$ cat src/rtl/seg_scan_driver_pkg.sv
// Shared constants and active-low hex-to-segment decode for the digit scan driver.
package seg_scan_driver_pkg;

    localparam int DIGITS = 4;
    localparam int IDX_W = $clog2(DIGITS);
    localparam logic [6:0] SEG_BLANK = 7'b1111111;
    localparam logic [3:0] ANODE_OFF = 4'b1111;

    // Segment pattern is {g,f,e,d,c,b,a}, a lit segment is 0.
    function automatic logic [6:0] seg_decode(input logic [3:0] code);
        logic [6:0] seg;
        case (code)
            4'h0: seg = 7'b1000000;
            4'h1: seg = 7'b1111001;
            4'h2: seg = 7'b0100100;
            4'h3: seg = 7'b0110000;
            4'h4: seg = 7'b0011001;
            4'h5: seg = 7'b0010010;
            4'h6: seg = 7'b0000010;
            4'h7: seg = 7'b1111000;
            4'h8: seg = 7'b0000000;
            4'h9: seg = 7'b0010000;
            4'hA: seg = 7'b0001000;
            4'hB: seg = 7'b0000011;
            4'hC: seg = 7'b1000110;
            4'hD: seg = 7'b0100001;
            4'hE: seg = 7'b0000110;
            default: seg = 7'b0001110;
        endcase
        return seg;
    endfunction

endpackage

$ cat src/rtl/seg_scan_driver_hex_decode.sv
// Combinational 4-bit code to active-low seven-segment pattern.
module seg_hex_decode
    import seg_scan_driver_pkg::*;
(
    input  logic [3:0] code_i,
    output logic [6:0] seg_o
);

    assign seg_o = seg_decode(code_i);

endmodule

$ cat src/rtl/seg_scan_driver.sv
// Four-digit time-multiplexed seven-segment driver with frame-synchronous
// double-buffered updates, per-digit blanking and a dark guard at each slot start.
module seg_scan_driver
    import seg_scan_driver_pkg::*;
#(
    parameter int REFRESH_DIV = 100000,
    parameter int GUARD       = 2000
) (
    input  logic                  clk,
    input  logic                  rst,
    input  logic [DIGITS*4-1:0]   digits_in,
    input  logic [DIGITS-1:0]     valid_in,
    input  logic                  load,
    output logic [6:0]            led,
    output logic [DIGITS-1:0]     anode,
    output logic                  frame_done
);

    localparam int PW = $clog2(REFRESH_DIV);
    localparam logic [PW-1:0] TC_VAL    = PW'(REFRESH_DIV - 1);
    localparam logic [PW-1:0] GUARD_VAL = PW'(GUARD);
    localparam logic [IDX_W-1:0] LAST_IDX = IDX_W'(DIGITS - 1);

    logic [PW-1:0]          presc_q, presc_d;
    logic [IDX_W-1:0]       idx_q, idx_d;
    logic [DIGITS*4-1:0]    disp_q, disp_d, pend_q, pend_d;
    logic [DIGITS-1:0]      val_q, val_d, pval_q, pval_d;
    logic                   pflag_q, pflag_d;
    logic [6:0]             led_q, led_d;
    logic [DIGITS-1:0]      anode_q, anode_d;
    logic                   fd_q, fd_d;

    logic                   tc, boundary;
    logic [3:0]             cur_digit;
    logic [6:0]             cur_seg;

    assign tc        = (presc_q == TC_VAL);
    assign boundary  = tc && (idx_q == LAST_IDX);
    assign cur_digit = disp_q[{idx_q, 2'b00} +: 4];

    seg_hex_decode u_dec (
        .code_i (cur_digit),
        .seg_o  (cur_seg)
    );

    always_comb begin
        presc_d = tc ? '0 : presc_q + 1'b1;
        idx_d   = tc ? idx_q + 1'b1 : idx_q;
        disp_d  = disp_q;
        val_d   = val_q;
        pend_d  = pend_q;
        pval_d  = pval_q;
        pflag_d = pflag_q;
        fd_d    = boundary;

        // A load landing on the boundary itself bypasses the pending buffer.
        if (boundary) begin
            if (load) begin
                disp_d  = digits_in;
                val_d   = valid_in;
                pflag_d = 1'b0;
            end else if (pflag_q) begin
                disp_d  = pend_q;
                val_d   = pval_q;
                pflag_d = 1'b0;
            end
        end else if (load) begin
            pend_d  = digits_in;
            pval_d  = valid_in;
            pflag_d = 1'b1;
        end

        anode_d = ANODE_OFF;
        led_d   = SEG_BLANK;
        if (presc_q >= GUARD_VAL) begin
            anode_d = ~(DIGITS'(1) << idx_q);
            if (val_q[idx_q]) begin
                led_d = cur_seg;
            end
        end
    end

    always_ff @(posedge clk) begin
        if (rst) begin
            presc_q <= '0;
            idx_q   <= '0;
            disp_q  <= '0;
            val_q   <= '0;
            pend_q  <= '0;
            pval_q  <= '0;
            pflag_q <= 1'b0;
            led_q   <= SEG_BLANK;
            anode_q <= ANODE_OFF;
            fd_q    <= 1'b0;
        end else begin
            presc_q <= presc_d;
            idx_q   <= idx_d;
            disp_q  <= disp_d;
            val_q   <= val_d;
            pend_q  <= pend_d;
            pval_q  <= pval_d;
            pflag_q <= pflag_d;
            led_q   <= led_d;
            anode_q <= anode_d;
            fd_q    <= fd_d;
        end
    end

    assign led        = led_q;
    assign anode      = anode_q;
    assign frame_done = fd_q;

endmodule

$ cat config.mk
export PLATFORM = ihp-sg13g2
export DESIGN_NAME = seg_scan_driver
export DESIGN_NICKNAME = d
export VERILOG_FILES = /design/src/rtl/seg_scan_driver_pkg.sv /design/src/rtl/seg_scan_driver_hex_decode.sv /design/src/rtl/seg_scan_driver.sv
export SDC_FILE = /design/constraint.sdc
export NUM_CORES = 1
export LEC_CHECK = 0
export ABC_AREA = 1
export BUFFER_PORTS_ARGS = -buffer_cell sg13g2_buf_1
export CAP_MARGIN = 10
export CORE_MARGIN = 35
export CORE_UTILIZATION = 59
export CTS_CLUSTER_SIZE = 4
export DETAILED_ROUTE_END_ITERATION = 7
export GPL_ROUTABILITY_DRIVEN = 0
export PLACE_DENSITY = 0.82
export SETUP_SLACK_MARGIN = 0.15
export SYNTH_ARGS = -nofsm -noshare
export SYNTH_HDL_FRONTEND = slang
export SYNTH_SLANG_ARGS = --single-unit
export TNS_END_PERCENT = 5
$ cat constraint.sdc
create_clock -name clk -period 1.55 [get_ports clk]
set_input_delay 0.155 -clock clk [delete_from_list [all_inputs] [get_ports clk]]
set_output_delay 0.155 -clock clk [all_outputs]
set_load 0.05 [all_outputs]
==> flow_results.xml, run 1 <==
<?xml version="1.0" encoding="UTF-8"?>
<metrics>
  <group name="setup_path">
    <metric name="worst-path-buf-inv" unit="">2</metric>
    <metric name="path_cells" unit="">nand3_1 &gt; nor3_2 &gt; buf_1 &gt; nand4_1 &gt; buf_1 &gt; nor4_1 &gt; o21ai_1 &gt; nor2b_1</metric>
    <metric name="crit_path_start_kind" unit="">flop</metric>
    <metric name="critPathLaunch" unit="">presc_q[0]</metric>
    <metric name="arrival" unit="ns">1.54</metric>
    <metric name="critical-path-top-delay-family" unit="">simple AND/OR/NAND/NOR gates</metric>
    <metric name="worstPathMaxFanout" unit="">4</metric>
    <metric name="r2r_start" unit="">presc_q[0]</metric>
    <metric name="worstSetupPathType" unit="">flop to flop</metric>
    <metric name="setup.worst_path.end_class" unit="">flop</metric>
    <metric name="critPathMaxStageDelay" unit="ns">0.20</metric>
    <metric name="cp_data_required_time" unit="ns">1.75</metric>
    <metric name="crit_top_cell" unit="">sg13g2_buf_1</metric>
    <metric name="crit_path_top_delay_cell" unit="">sg13g2_dfrbpq_1</metric>
  </group>
  <group name="placement">
    <metric name="port_buffers" unit="">34</metric>
    <metric name="dp_hpwl" unit="um">8715</metric>
    <metric name="place.detailed.instances" unit="">544</metric>
  </group>
  <group name="detailed_routing">
    <metric name="dr.pass1.iters" unit="">5</metric>
    <metric name="antenna_violating_nets_post_route" unit="">0</metric>
    <metric name="drt-wirelength-per-cell" unit="um">19.22</metric>
    <metric name="detail_route.iter0.violations" unit="">184</metric>
    <metric name="postRouteWirelength" unit="um">11320</metric>
    <metric name="post-route-drc-count" unit="">0</metric>
    <metric name="vias" unit="">3128</metric>
    <metric name="via_per_inst" unit="">5.311</metric>
  </group>
  <group name="finish">
    <metric name="multiInputGateArea" unit="um2">2459</metric>
    <metric name="final-instance-count-excl-fill" unit="">589</metric>
    <metric name="num-fill-cells" unit="">445</metric>
    <metric name="drive_gt1_share" unit="%">7.301</metric>
    <metric name="area.sequential" unit="um2">3529</metric>
    <metric name="area_delta_synth_final" unit="%">23.75</metric>
    <metric name="final_net_count" unit="">606</metric>
    <metric name="n_antenna_cell" unit="">0</metric>
  </group>
  <group name="synthesis">
    <metric name="avgSynthCellArea" unit="um2">15.10</metric>
    <metric name="netlist_top_cells_area" unit="">sg13g2_dfrbpq_1, sg13g2_o21ai_1, sg13g2_nor2_1</metric>
    <metric name="synth_top_flop_cell" unit="">sg13g2_dfrbpq_1</metric>
    <metric name="seq_area_frac_synth" unit="%">54.46</metric>
    <metric name="mappedNetlistArea" unit="um2">6477</metric>
    <metric name="synth.ff_latch_count" unit="">72</metric>
    <metric name="yosys_warnings" unit="">1</metric>
    <metric name="yosysMostFrequentCell" unit="">sg13g2_nor2_1</metric>
    <metric name="netlist_instances" unit="">429</metric>
    <metric name="number_of_unique_standard_cell_types_used_by_synthesis" unit="">24</metric>
    <metric name="yosys.area.top_type_share" unit="%">54.46</metric>
    <metric name="biggest_area_consumer_among_synthesized_cells" unit="">sg13g2_dfrbpq_1</metric>
    <metric name="synthTopCellsByCount" unit="">sg13g2_nor2_1, sg13g2_o21ai_1, sg13g2_dfrbpq_1</metric>
  </group>
  <group name="clock_network">
    <metric name="clkSinkCount" unit="">72</metric>
    <metric name="cts_buffers" unit="">17</metric>
    <metric name="clk_transition_reported_paths" unit="ns">0.03</metric>
    <metric name="clock_tree.root_cell" unit="">sg13g2_buf_4</metric>
    <metric name="deepest_level_of_the_cts_h_tree" unit="">4</metric>
    <metric name="max_buffers_root_to_sink" unit="">2</metric>
    <metric name="source_to_sink_clock_delay_at_the_later_pin_of_the_worst_skew_pair" unit="ns">0.33</metric>
    <metric name="clock_tree_from_tritoncts" unit="">built</metric>
  </group>
  <group name="timing">
    <metric name="finalSetupTns" unit="ns">0</metric>
    <metric name="clock_skew" unit="ns">0.006717</metric>
    <metric name="worst_pin_slew" unit="ns">0.2473</metric>
    <metric name="pins_over_slew_limit" unit="">0</metric>
    <metric name="hold_slack" unit="ns">0.009168</metric>
    <metric name="rsz0062_at_grt" unit="">yes</metric>
    <metric name="report.final.setup_viol" unit="">0</metric>
    <metric name="max_freq" unit="MHz">747.2</metric>
    <metric name="max_fanout_violation_count" unit="">1</metric>
    <metric name="fin_crit_sh" unit="%">86.34</metric>
    <metric name="maxSlewHeadroom" unit="%">90.14</metric>
    <metric name="finalCriticalPeriod" unit="ns">1.338</metric>
    <metric name="hold_violations" unit="">0</metric>
  </group>
  <group name="floorplanning">
    <metric name="die_area" unit="um2">30550</metric>
    <metric name="floorplan.core_area" unit="um2">10280</metric>
    <metric name="die_height" unit="um">174.8</metric>
    <metric name="tap-cell-count" unit="">0</metric>
    <metric name="core.rowCount" unit="">26</metric>
    <metric name="die_w" unit="um">174.8</metric>
    <metric name="top_level_ports" unit="">35</metric>
    <metric name="initial_core_utilization" unit="%">62.99</metric>
  </group>
  <group name="global_route">
    <metric name="grt_first_pass_wirelength" unit="um">18100</metric>
    <metric name="grt.overflow.total" unit="">0</metric>
    <metric name="grt_start_max_net_pins" unit="">17</metric>
    <metric name="vias_in_the_first_global_route" unit="">3077</metric>
    <metric name="antenna_violations_before_repair" unit="">0</metric>
    <metric name="grt_usage" unit="%">5.059</metric>
  </group>
  <group name="power">
    <metric name="leakage" unit="nW">188.4</metric>
    <metric name="pwr_density_cell" unit="nW/um2">494.6</metric>
    <metric name="power.ir.vdd_worst" unit="mV">5.160</metric>
  </group>
  <group name="job">
    <metric name="drv.max_cap_violation_count" unit="">0</metric>
  </group>
  <group name="min_path">
    <metric name="hold_class" unit="">input pin to flop</metric>
    <metric name="timing.hold.worst.start" unit="">digits_in[3]</metric>
  </group>
  <group name="status">
    <metric name="run_status" unit="">complete, but fails checks</metric>
    <metric name="failed_checks" unit="">max-fanout violations</metric>
  </group>
</metrics>
-- layout by cell type (no fill, tap or decap), drive strengths merged --
cell type / count
tiehi: 72
nand3: 8
nand2: 34
buf: 86
nor2: 77
nand4: 7
a22oi: 4
dlygate4sd3: 12
and2: 2
a21oi: 26
nor3: 20
nor2b: 24
nor4: 1
dfrbpq: 72
nand2b: 6
inv: 64
o21ai: 74
-- final cells by class --
| class | count | share of cell area [%] |
|---|---|---|
| clock buffers | 17 | 4.889 |
| clock inverters | 8 | 0.5432 |
| inverters | 56 | 3.893 |
| multi-input cells | 283 | 30.67 |
| flip-flops and latches | 72 | 44.02 |
| tie cells | 72 | 6.519 |
| repair buffers | 81 | 9.461 |
-- report_power, final --
part | total, mW | switching, mW | internal [mW]
sequential | 2.53 | 0.0140 | 2.52
combinational | 0.150 | 0.0944 | 0.0551
clock | 1.29 | 0.494 | 0.792
total | 3.96 | 0.603 | 3.36
-- per-stage QoR --
step | area (um2) | total power, mW | setup slack, ns | util [%]
after global placement | 7287 | 2.673 | 0.1673 | 70.85
after global routing | 8016 | 4.078 | 0.1094 | 77.95
after detailed placement | 7287 | 2.679 | 0.1079 | 70.85
after CTS | 7829 | 3.975 | 0.1459 | 76.13
after floorplan | 6993 | 2.636 | 0.3559 | -
final | 8016 | 3.965 | 0.2117 | 77.95
-- state kept, by name (all words and copies together), names as in the netlist --
name / flops
anode: 4
disp_q: 16
frame_done: 1
idx_q: 2
led: 7
pend_q: 16
pflag_q: 1
presc_q: 17
pval_q: 4
val_q: 4
-- tightest hold or removal path: stages --
cell and delay [ns]:
sg13g2_buf_1 0.06, sg13g2_inv_1 0.03, sg13g2_a21oi_1 0.05
-- path summary, 6_finish.rpt --
check / cells past startpoint / end / slack [ns]
setup / recovery: 8 / presc_q[15] / 0.21
hold / removal: 3 / pend_q[3] / 0.009
setup reg to reg: 8 / presc_q[15] / 0.21
hold reg to reg: 1 / presc_q[0] / 0.29
-- metal layers --
metal | vias up | routed length, um | global-route usage, %
Metal1 | 1692 | - | -
Metal2 | 1359 | 6093 | 12.91
Metal3 | 77 | 4830 | 7.842
Metal4 | 0 | 398 | 0
Metal5 | - | 0 | 0
-- cells by family (layout without fill, tap and decap cells) --
logic type	Yosys count	after routing	share of synthesized area, %
AOI/OAI and AO/OA	104	104	14.76
DFF	72	72	54.46
and+or+nand+nor	179	179	22.75
buffers and inverters	73	162	7.927
other	1	72	0.1120
-- repair_timing --
| action | 4_1_cts | 5_1_grt |
|---|---|---|
| hold buffers | 6 | 6 |
| endpoints found under the setup margin | 20 | 47 |
| pin swaps | 1 | 6 |
| hold endpoints to repair | 6 | 6 |
| gates resized for setup | 1 | 12 |
| setup buffers | 1 | 7 |
Power figures use the tool's default switching activity.
==> run 2, diff against run 1 <==
--- a/config.mk
+++ b/config.mk
@@ -17,5 +17,6 @@
 export SETUP_SLACK_MARGIN = 0.15
 export SYNTH_ARGS = -nofsm -noshare
 export SYNTH_HDL_FRONTEND = slang
+export SYNTH_HIERARCHICAL = 1
 export SYNTH_SLANG_ARGS = --single-unit
 export TNS_END_PERCENT = 5
==> flow_results.xml, run 2 <==
<?xml version="1.0" encoding="UTF-8"?>
<metrics>
  <group name="status">
    <metric name="run_status" unit="">complete, but fails checks</metric>
    <metric name="failed_checks" unit="">max-fanout violations</metric>
  </group>
  <group name="job">
    <metric name="drv.max_cap_violation_count" unit="">0</metric>
  </group>
  <group name="finish">
    <metric name="num-fill-cells" unit="">488</metric>
    <metric name="final_net_count" unit="">592</metric>
    <metric name="leading_cell_type_in_the_layout_fill_and_taps_excluded" unit="">sg13g2_buf_1</metric>
    <metric name="top_register" unit="">presc_q</metric>
    <metric name="drive_gt1_share" unit="%">13.74</metric>
    <metric name="layout_top_registers" unit="">presc_q (17), disp_q (16), pend_q (16)</metric>
    <metric name="n_antenna_cell" unit="">0</metric>
    <metric name="finish.instance_area" unit="um2">8005</metric>
    <metric name="area.sequential" unit="um2">3533</metric>
    <metric name="final_cell_mix" unit="">sg13g2_buf_1, sg13g2_tiehi, sg13g2_dfrbpq_1, sg13g2_nor2_1, sg13g2_a21oi_1</metric>
    <metric name="multiInputGateArea" unit="um2">2596</metric>
    <metric name="area_delta_synth_final" unit="%">20.38</metric>
    <metric name="largest_register_ffs" unit="">17</metric>
  </group>
  <group name="power">
    <metric name="netSwitchingFraction" unit="%">14.96</metric>
    <metric name="leakage" unit="nW">217.4</metric>
    <metric name="combinationalPowerShare" unit="%">3.7</metric>
    <metric name="cell_internal_pwr" unit="mW">3.353</metric>
    <metric name="power.share.sequential" unit="%">64.0</metric>
    <metric name="switching_power" unit="uW">590.0</metric>
    <metric name="power.ir.vdd_worst" unit="mV">8.175</metric>
    <metric name="clockPowerShare" unit="%">32.3</metric>
    <metric name="pwr_density_cell" unit="nW/um2">492.6</metric>
  </group>
  <group name="global_route">
    <metric name="grt_first_pass_wirelength" unit="um">18180</metric>
    <metric name="antenna_violations_before_repair" unit="">0</metric>
    <metric name="grt_start_max_net_pins" unit="">17</metric>
    <metric name="grt.overflow.total" unit="">0</metric>
    <metric name="grt_usage" unit="%">5.050</metric>
    <metric name="vias_in_the_first_global_route" unit="">2969</metric>
  </group>
  <group name="timing">
    <metric name="rsz0062_at_grt" unit="">yes</metric>
    <metric name="pins_over_slew_limit" unit="">0</metric>
    <metric name="max_freq" unit="MHz">685.8</metric>
    <metric name="report.final.setup_viol" unit="">0</metric>
    <metric name="max_fanout_violation_count" unit="">1</metric>
    <metric name="finalSetupTns" unit="ns">0</metric>
    <metric name="fin_crit_sh" unit="%">94.08</metric>
    <metric name="hold_violations" unit="">0</metric>
    <metric name="finalCriticalPeriod" unit="ns">1.458</metric>
    <metric name="worst_pin_slew" unit="ns">0.3092</metric>
    <metric name="clock_skew" unit="ns">0.005372</metric>
    <metric name="hold_slack" unit="ns">0.04228</metric>
    <metric name="maxSlewHeadroom" unit="%">87.67</metric>
    <metric name="finalWorstSetupSlack" unit="ns">0.09176</metric>
  </group>
  <group name="synthesis">
    <metric name="largest_family_of_logic_cells_by_synthesized_area" unit="">simple AND/OR/NAND/NOR gates</metric>
    <metric name="netlist_top_cells_area" unit="">sg13g2_dfrbpq_1, sg13g2_nor2_1, sg13g2_a21oi_1</metric>
    <metric name="synth.ff_latch_count" unit="">72</metric>
    <metric name="biggest_area_consumer_among_synthesized_cells" unit="">sg13g2_dfrbpq_1</metric>
    <metric name="yosys.area.top_type_share" unit="%">53.05</metric>
    <metric name="synth-compound-area-share" unit="%">13.15</metric>
    <metric name="parity_gate_share_of_the_synthesized_area_counting_xor_and_xnor_cells" unit="%">0.2183</metric>
    <metric name="number_of_unique_standard_cell_types_used_by_synthesis" unit="">31</metric>
    <metric name="netlist_instances" unit="">414</metric>
    <metric name="yosys_warnings" unit="">4</metric>
    <metric name="synth.mux.area_fraction" unit="%">0</metric>
    <metric name="avgSynthCellArea" unit="um2">16.06</metric>
    <metric name="yosysMostFrequentCell" unit="">sg13g2_dfrbpq_1</metric>
    <metric name="synth_simple_gate_area_share" unit="%">25.35</metric>
    <metric name="synthTopCellsByCount" unit="">sg13g2_dfrbpq_1, sg13g2_nor2_1, sg13g2_a21oi_1</metric>
    <metric name="mappedNetlistArea" unit="um2">6650</metric>
    <metric name="synth_top_flop_cell" unit="">sg13g2_dfrbpq_1</metric>
    <metric name="seq_area_frac_synth" unit="%">53.05</metric>
  </group>
  <group name="floorplanning">
    <metric name="core.rowCount" unit="">27</metric>
    <metric name="floorplan.core_area" unit="um2">10830</metric>
    <metric name="die_w" unit="um">176.2</metric>
    <metric name="die_area" unit="um2">31030</metric>
    <metric name="top_level_ports" unit="">35</metric>
    <metric name="die_height" unit="um">176.2</metric>
    <metric name="tap-cell-count" unit="">0</metric>
    <metric name="initial_core_utilization" unit="%">61.42</metric>
  </group>
  <group name="setup_path">
    <metric name="cp_data_required_time" unit="ns">1.77</metric>
    <metric name="setup.worst_path.end_class" unit="">flop</metric>
    <metric name="path_cells" unit="">inv_2 &gt; nor2_1 &gt; nand3_1 &gt; nor4_2 &gt; nand2_2 &gt; buf_1 &gt; buf_1 &gt; buf_2 &gt; buf_2 &gt; buf_1 &gt; buf_1 &gt; buf_1 &gt; and3_1</metric>
    <metric name="critPathMaxStageDelay" unit="ns">0.21</metric>
    <metric name="worstPathMaxFanout" unit="">4</metric>
    <metric name="worstSetupPathType" unit="">flop to flop</metric>
    <metric name="crit_top_cell" unit="">sg13g2_buf_1</metric>
    <metric name="crit_path_top_delay_cell" unit="">sg13g2_dfrbpq_1</metric>
    <metric name="arrival" unit="ns">1.68</metric>
    <metric name="crit_path_start_kind" unit="">flop</metric>
  </group>
  <group name="clock_network">
    <metric name="clkSinkCount" unit="">72</metric>
    <metric name="clock_tree.root_cell" unit="">sg13g2_buf_4</metric>
    <metric name="source_to_sink_clock_delay_at_the_later_pin_of_the_worst_skew_pair" unit="ns">0.33</metric>
    <metric name="clock_tree_from_tritoncts" unit="">built</metric>
    <metric name="clk_transition_reported_paths" unit="ns">0.03</metric>
    <metric name="cts_buffers" unit="">17</metric>
    <metric name="deepest_level_of_the_cts_h_tree" unit="">4</metric>
    <metric name="max_buffers_root_to_sink" unit="">2</metric>
  </group>
  <group name="detailed_routing">
    <metric name="antenna_violating_nets_post_route" unit="">0</metric>
    <metric name="post-route-drc-count" unit="">0</metric>
    <metric name="dr.pass1.iters" unit="">4</metric>
    <metric name="postRouteWirelength" unit="um">11390</metric>
    <metric name="drt-wirelength-per-cell" unit="um">19.80</metric>
    <metric name="vias" unit="">2999</metric>
    <metric name="via_per_inst" unit="">5.216</metric>
    <metric name="detail_route.iter0.violations" unit="">150</metric>
  </group>
  <group name="placement">
    <metric name="port_buffers" unit="">34</metric>
    <metric name="detailed_place.area" unit="um2">7377</metric>
    <metric name="detailedPlace.worstSlack" unit="ns">0.09222</metric>
    <metric name="dp_hpwl" unit="um">8735</metric>
  </group>
  <group name="min_path">
    <metric name="hold_class" unit="">input pin to flop</metric>
  </group>
</metrics>
run 2: changes by cell type after synthesis, sizes merged, moves of 8 or more:
cell	change
a21oi	+25
and2	+13
inv	-12
nor2	-8
nor2b	-18
nor3	+12
o21ai	-43
run 2: kinds of logic (layout without fill, tap and decap cells):
| family | count (synthesis) | after routing |
|---|---|---|
| AO/OA/AOI/OAI | 91 | 91 |
| XOR/XNOR | 1 | 1 |
| buffers and inverters | 63 | 153 |
| flip-flops | 72 | 72 |
| other | 1 | 72 |
| AND/OR/NAND/NOR | 186 | 186 |
run 2: per-stage QoR:
step	utilization, %	total power, mW	std cells
CTS	72.80	3.970	565
finish	73.94	3.944	575
global placement	68.14	2.679	531
floorplan	-	2.648	485
global route	73.94	4.073	575
detailed placement	68.14	2.686	531
run 2: path summary, 6_finish.rpt:
check,cells past startpoint,end,slack (ns),startpoint
max,13,pflag_q,0.09,presc_q[4]
min,3,pend_q[15],0.04,digits_in[15]
max reg2reg,13,pflag_q,0.09,presc_q[4]
min reg2reg,2,pend_q[7],0.29,pend_q[7]
run 2: per-layer routing:
metal	vias to the layer above	track usage, %	wire length, um
Metal1	1667	-	-
Metal2	1280	13.01	6324
Metal3	49	7.686	4733
Metal4	3	0.07055	278
Metal5	-	0	49
run 2: worst max-delay path, delay by kind of cell, from the launching register on:
kind	cells	cell delay (ns)
and+or+nand+nor	5	0.57
buffers and inverters	8	0.58
DFF	1	0.21
run 2: repair_timing:
item / CTS / global route
hold buffers: 0 / 1
setup endpoints to repair: 17 / 54
hold endpoints to repair: 0 / 1
gates resized for setup: 2 / 12
pin swaps: 2 / 7
setup buffers: 9 / 9
run 2: power by group through the flow:
stage                     clock (mW)  sequential, mW  combinational [mW]
final                           1.27            2.52               0.147
after global routing            1.38            2.52               0.169
after CTS                       1.31            2.52               0.139
after detailed placement           0            2.55               0.139
after global placement             0            2.55               0.133
after floorplan                    0            2.55               0.103
run 2: layout make-up:
type | count | area share (%)
clock inverters | 8 | 0.5440
tie cells | 72 | 6.528
repair buffers | 84 | 8.205
clock buffers | 17 | 4.896
flip-flops and latches | 72 | 44.13
multi-input cells | 278 | 32.43
inverters | 44 | 3.264
==> run 3, diff against run 2 <==
--- a/config.mk
+++ b/config.mk
@@ -14,9 +14,9 @@
 export DETAILED_ROUTE_END_ITERATION = 7
 export GPL_ROUTABILITY_DRIVEN = 0
 export PLACE_DENSITY = 0.82
+export REMOVE_ABC_BUFFERS = 1
 export SETUP_SLACK_MARGIN = 0.15
 export SYNTH_ARGS = -nofsm -noshare
 export SYNTH_HDL_FRONTEND = slang
-export SYNTH_HIERARCHICAL = 1
 export SYNTH_SLANG_ARGS = --single-unit
 export TNS_END_PERCENT = 5
==> flow_results.xml, run 3 (synthesis gave the netlist of run 1 again) <==
<?xml version="1.0" encoding="UTF-8"?>
<metrics>
  <group name="setup_path">
    <metric name="worstSetupPathType" unit="">flop to flop</metric>
    <metric name="crit_path_top_delay_cell" unit="">sg13g2_dfrbpq_1</metric>
    <metric name="crit_path_start_kind" unit="">flop</metric>
    <metric name="cp_data_required_time" unit="ns">1.75</metric>
    <metric name="worst-path-buf-inv" unit="">4</metric>
    <metric name="critPathMaxStageDelay" unit="ns">0.20</metric>
    <metric name="critical-path-top-delay-family" unit="">simple AND/OR/NAND/NOR gates</metric>
    <metric name="worstPathMaxFanout" unit="">8</metric>
    <metric name="setup.worst_path.end_class" unit="">flop</metric>
    <metric name="arrival" unit="ns">1.55</metric>
    <metric name="path_cells" unit="">nand3_1 &gt; nor3_2 &gt; inv_2 &gt; nor3_2 &gt; nand2_2 &gt; nand2_1 &gt; inv_2 &gt; buf_4 &gt; buf_1 &gt; a21oi_1</metric>
  </group>
  <group name="detailed_routing">
    <metric name="via_per_inst" unit="">5.329</metric>
    <metric name="antenna_violating_nets_post_route" unit="">0</metric>
    <metric name="detail_route.iter0.violations" unit="">200</metric>
    <metric name="dr.pass1.iters" unit="">4</metric>
    <metric name="postRouteWirelength" unit="um">11770</metric>
    <metric name="vias" unit="">3192</metric>
    <metric name="top_sig_layer" unit="">Metal4</metric>
    <metric name="wl_metal2" unit="um">6425</metric>
    <metric name="detailroute.wirelength.metal3" unit="um">4926</metric>
    <metric name="drt-wirelength-per-cell" unit="um">19.65</metric>
    <metric name="post-route-drc-count" unit="">0</metric>
    <metric name="metal4_length" unit="um">417</metric>
  </group>
  <group name="status">
    <metric name="failed_checks" unit="">max-fanout violations</metric>
    <metric name="run_status" unit="">complete, but fails checks</metric>
  </group>
  <group name="finish">
    <metric name="num-fill-cells" unit="">433</metric>
    <metric name="area_delta_synth_final" unit="%">25.94</metric>
    <metric name="final_net_count" unit="">616</metric>
    <metric name="layout_top_registers" unit="">presc_q (17), disp_q (16), pend_q (16)</metric>
    <metric name="largest_register_ffs" unit="">17</metric>
    <metric name="top_register" unit="">presc_q</metric>
    <metric name="area.sequential" unit="um2">3529</metric>
    <metric name="multiInputGateArea" unit="um2">2448</metric>
    <metric name="drive_gt1_share" unit="%">7.012</metric>
    <metric name="final_cell_mix" unit="">sg13g2_nor2_1, sg13g2_o21ai_1, sg13g2_tiehi, sg13g2_dfrbpq_1, sg13g2_inv_1</metric>
    <metric name="n_antenna_cell" unit="">0</metric>
  </group>
  <group name="timing">
    <metric name="clock_skew" unit="ns">0.005355</metric>
    <metric name="fin_crit_sh" unit="%">87.24</metric>
    <metric name="rsz0062_at_grt" unit="">yes</metric>
    <metric name="finalSetupTns" unit="ns">0</metric>
    <metric name="report.final.setup_viol" unit="">0</metric>
    <metric name="finalWorstSetupSlack" unit="ns">0.1978</metric>
    <metric name="max_fanout_violation_count" unit="">1</metric>
    <metric name="hold_violations" unit="">0</metric>
    <metric name="finalCriticalPeriod" unit="ns">1.352</metric>
    <metric name="max_freq" unit="MHz">739.5</metric>
    <metric name="pins_over_slew_limit" unit="">0</metric>
    <metric name="worst_pin_slew" unit="ns">0.2844</metric>
    <metric name="maxSlewHeadroom" unit="%">88.66</metric>
  </group>
  <group name="clock_network">
    <metric name="clock_tree_from_tritoncts" unit="">built</metric>
    <metric name="cts_buffers" unit="">17</metric>
    <metric name="clock_tree.root_cell" unit="">sg13g2_buf_4</metric>
    <metric name="source_to_sink_clock_delay_at_the_later_pin_of_the_worst_skew_pair" unit="ns">0.33</metric>
    <metric name="clkSinkCount" unit="">72</metric>
    <metric name="max_buffers_root_to_sink" unit="">2</metric>
    <metric name="deepest_level_of_the_cts_h_tree" unit="">4</metric>
    <metric name="clk_transition_reported_paths" unit="ns">0.03</metric>
  </group>
  <group name="global_route">
    <metric name="grt_first_pass_wirelength" unit="um">18220</metric>
    <metric name="antenna_violations_before_repair" unit="">0</metric>
    <metric name="grt_usage" unit="%">5.150</metric>
    <metric name="vias_in_the_first_global_route" unit="">3019</metric>
    <metric name="grt.overflow.total" unit="">0</metric>
    <metric name="grt_start_max_net_pins" unit="">17</metric>
  </group>
  <group name="floorplanning">
    <metric name="die_w" unit="um">174.8</metric>
    <metric name="initial_core_utilization" unit="%">62.99</metric>
    <metric name="floorplan.core_area" unit="um2">10280</metric>
    <metric name="core.rowCount" unit="">26</metric>
    <metric name="die_area" unit="um2">30550</metric>
    <metric name="die_height" unit="um">174.8</metric>
    <metric name="top_level_ports" unit="">35</metric>
    <metric name="tap-cell-count" unit="">0</metric>
  </group>
  <group name="power">
    <metric name="finalPower" unit="mW">3.986</metric>
    <metric name="leakage" unit="nW">182.8</metric>
    <metric name="pwr_density_cell" unit="nW/um2">488.6</metric>
    <metric name="power.ir.vdd_worst" unit="mV">4.919</metric>
  </group>
  <group name="placement">
    <metric name="detailedPlace.worstSlack" unit="ns">0.0001066</metric>
    <metric name="dp_hpwl" unit="um">8799</metric>
    <metric name="port_buffers" unit="">34</metric>
  </group>
  <group name="min_path">
    <metric name="hold_class" unit="">input pin to flop</metric>
  </group>
  <group name="job">
    <metric name="drv.max_cap_violation_count" unit="">0</metric>
  </group>
</metrics>
[run 3: layer usage]
layer   GRT usage (%)  up-vias
Metal5              0        -
Metal4              0        0
Metal3          8.135       79
Metal2          12.95     1398
Metal1              -     1715
[run 3: layout make-up]
class                      instances  area share (%)
inverter                          56           3.781
clock buffer                      17           4.804
timing repair buffer              91           11.21
tie                               72           6.406
clock inverter                     8          0.5338
multi-input combinational        283           30.00
sequential                        72           43.26
[run 3: worst paths after layout]
kind | start | endpoint | slack, ns | cells after the start
max | presc_q[1] | pval_q[3] | 0.20 | 10
max reg2reg | presc_q[1] | pval_q[3] | 0.20 | 10
min reg2reg | presc_q[0] | presc_q[0] | 0.27 | 1
min | digits_in[14] | pend_q[14] | 0.01 | 3
[run 3: timing repair]
item / 4_1_cts / 5_1_grt
gates cloned: 0 / 0
endpoints found under the setup margin: 38 / 45
pin swaps: 2 / 7
gates resized for setup: 4 / 13
endpoints found under the hold margin: 17 / 1
hold buffers: 17 / 1
setup buffers: 2 / 8
[run 3: worst min-delay path, stage by stage]
cell and delay [ns]:
sg13g2_buf_1 0.07, sg13g2_inv_1 0.04, sg13g2_a21oi_1 0.05
[run 3: where the power goes]
part           internal (mW)  switching [mW]  total (mW)
Sequential              2.52          0.0143        2.53
Clock                  0.792           0.499        1.29
Combinational         0.0648          0.0989       0.164
Total                   3.37           0.612        3.99
[run 3: stage by stage]
stage	hold WS, ns	instance area (um2)	utilization, %	cells
global route	0.008208	8158	79.32	599
CTS	0.0007216	8005	77.84	590
detailed placement	0.2925	7270	70.70	546
global placement	0.2708	7270	70.70	546
finish	0.01277	8158	79.32	599
floorplan	0.2137	6786	-	483
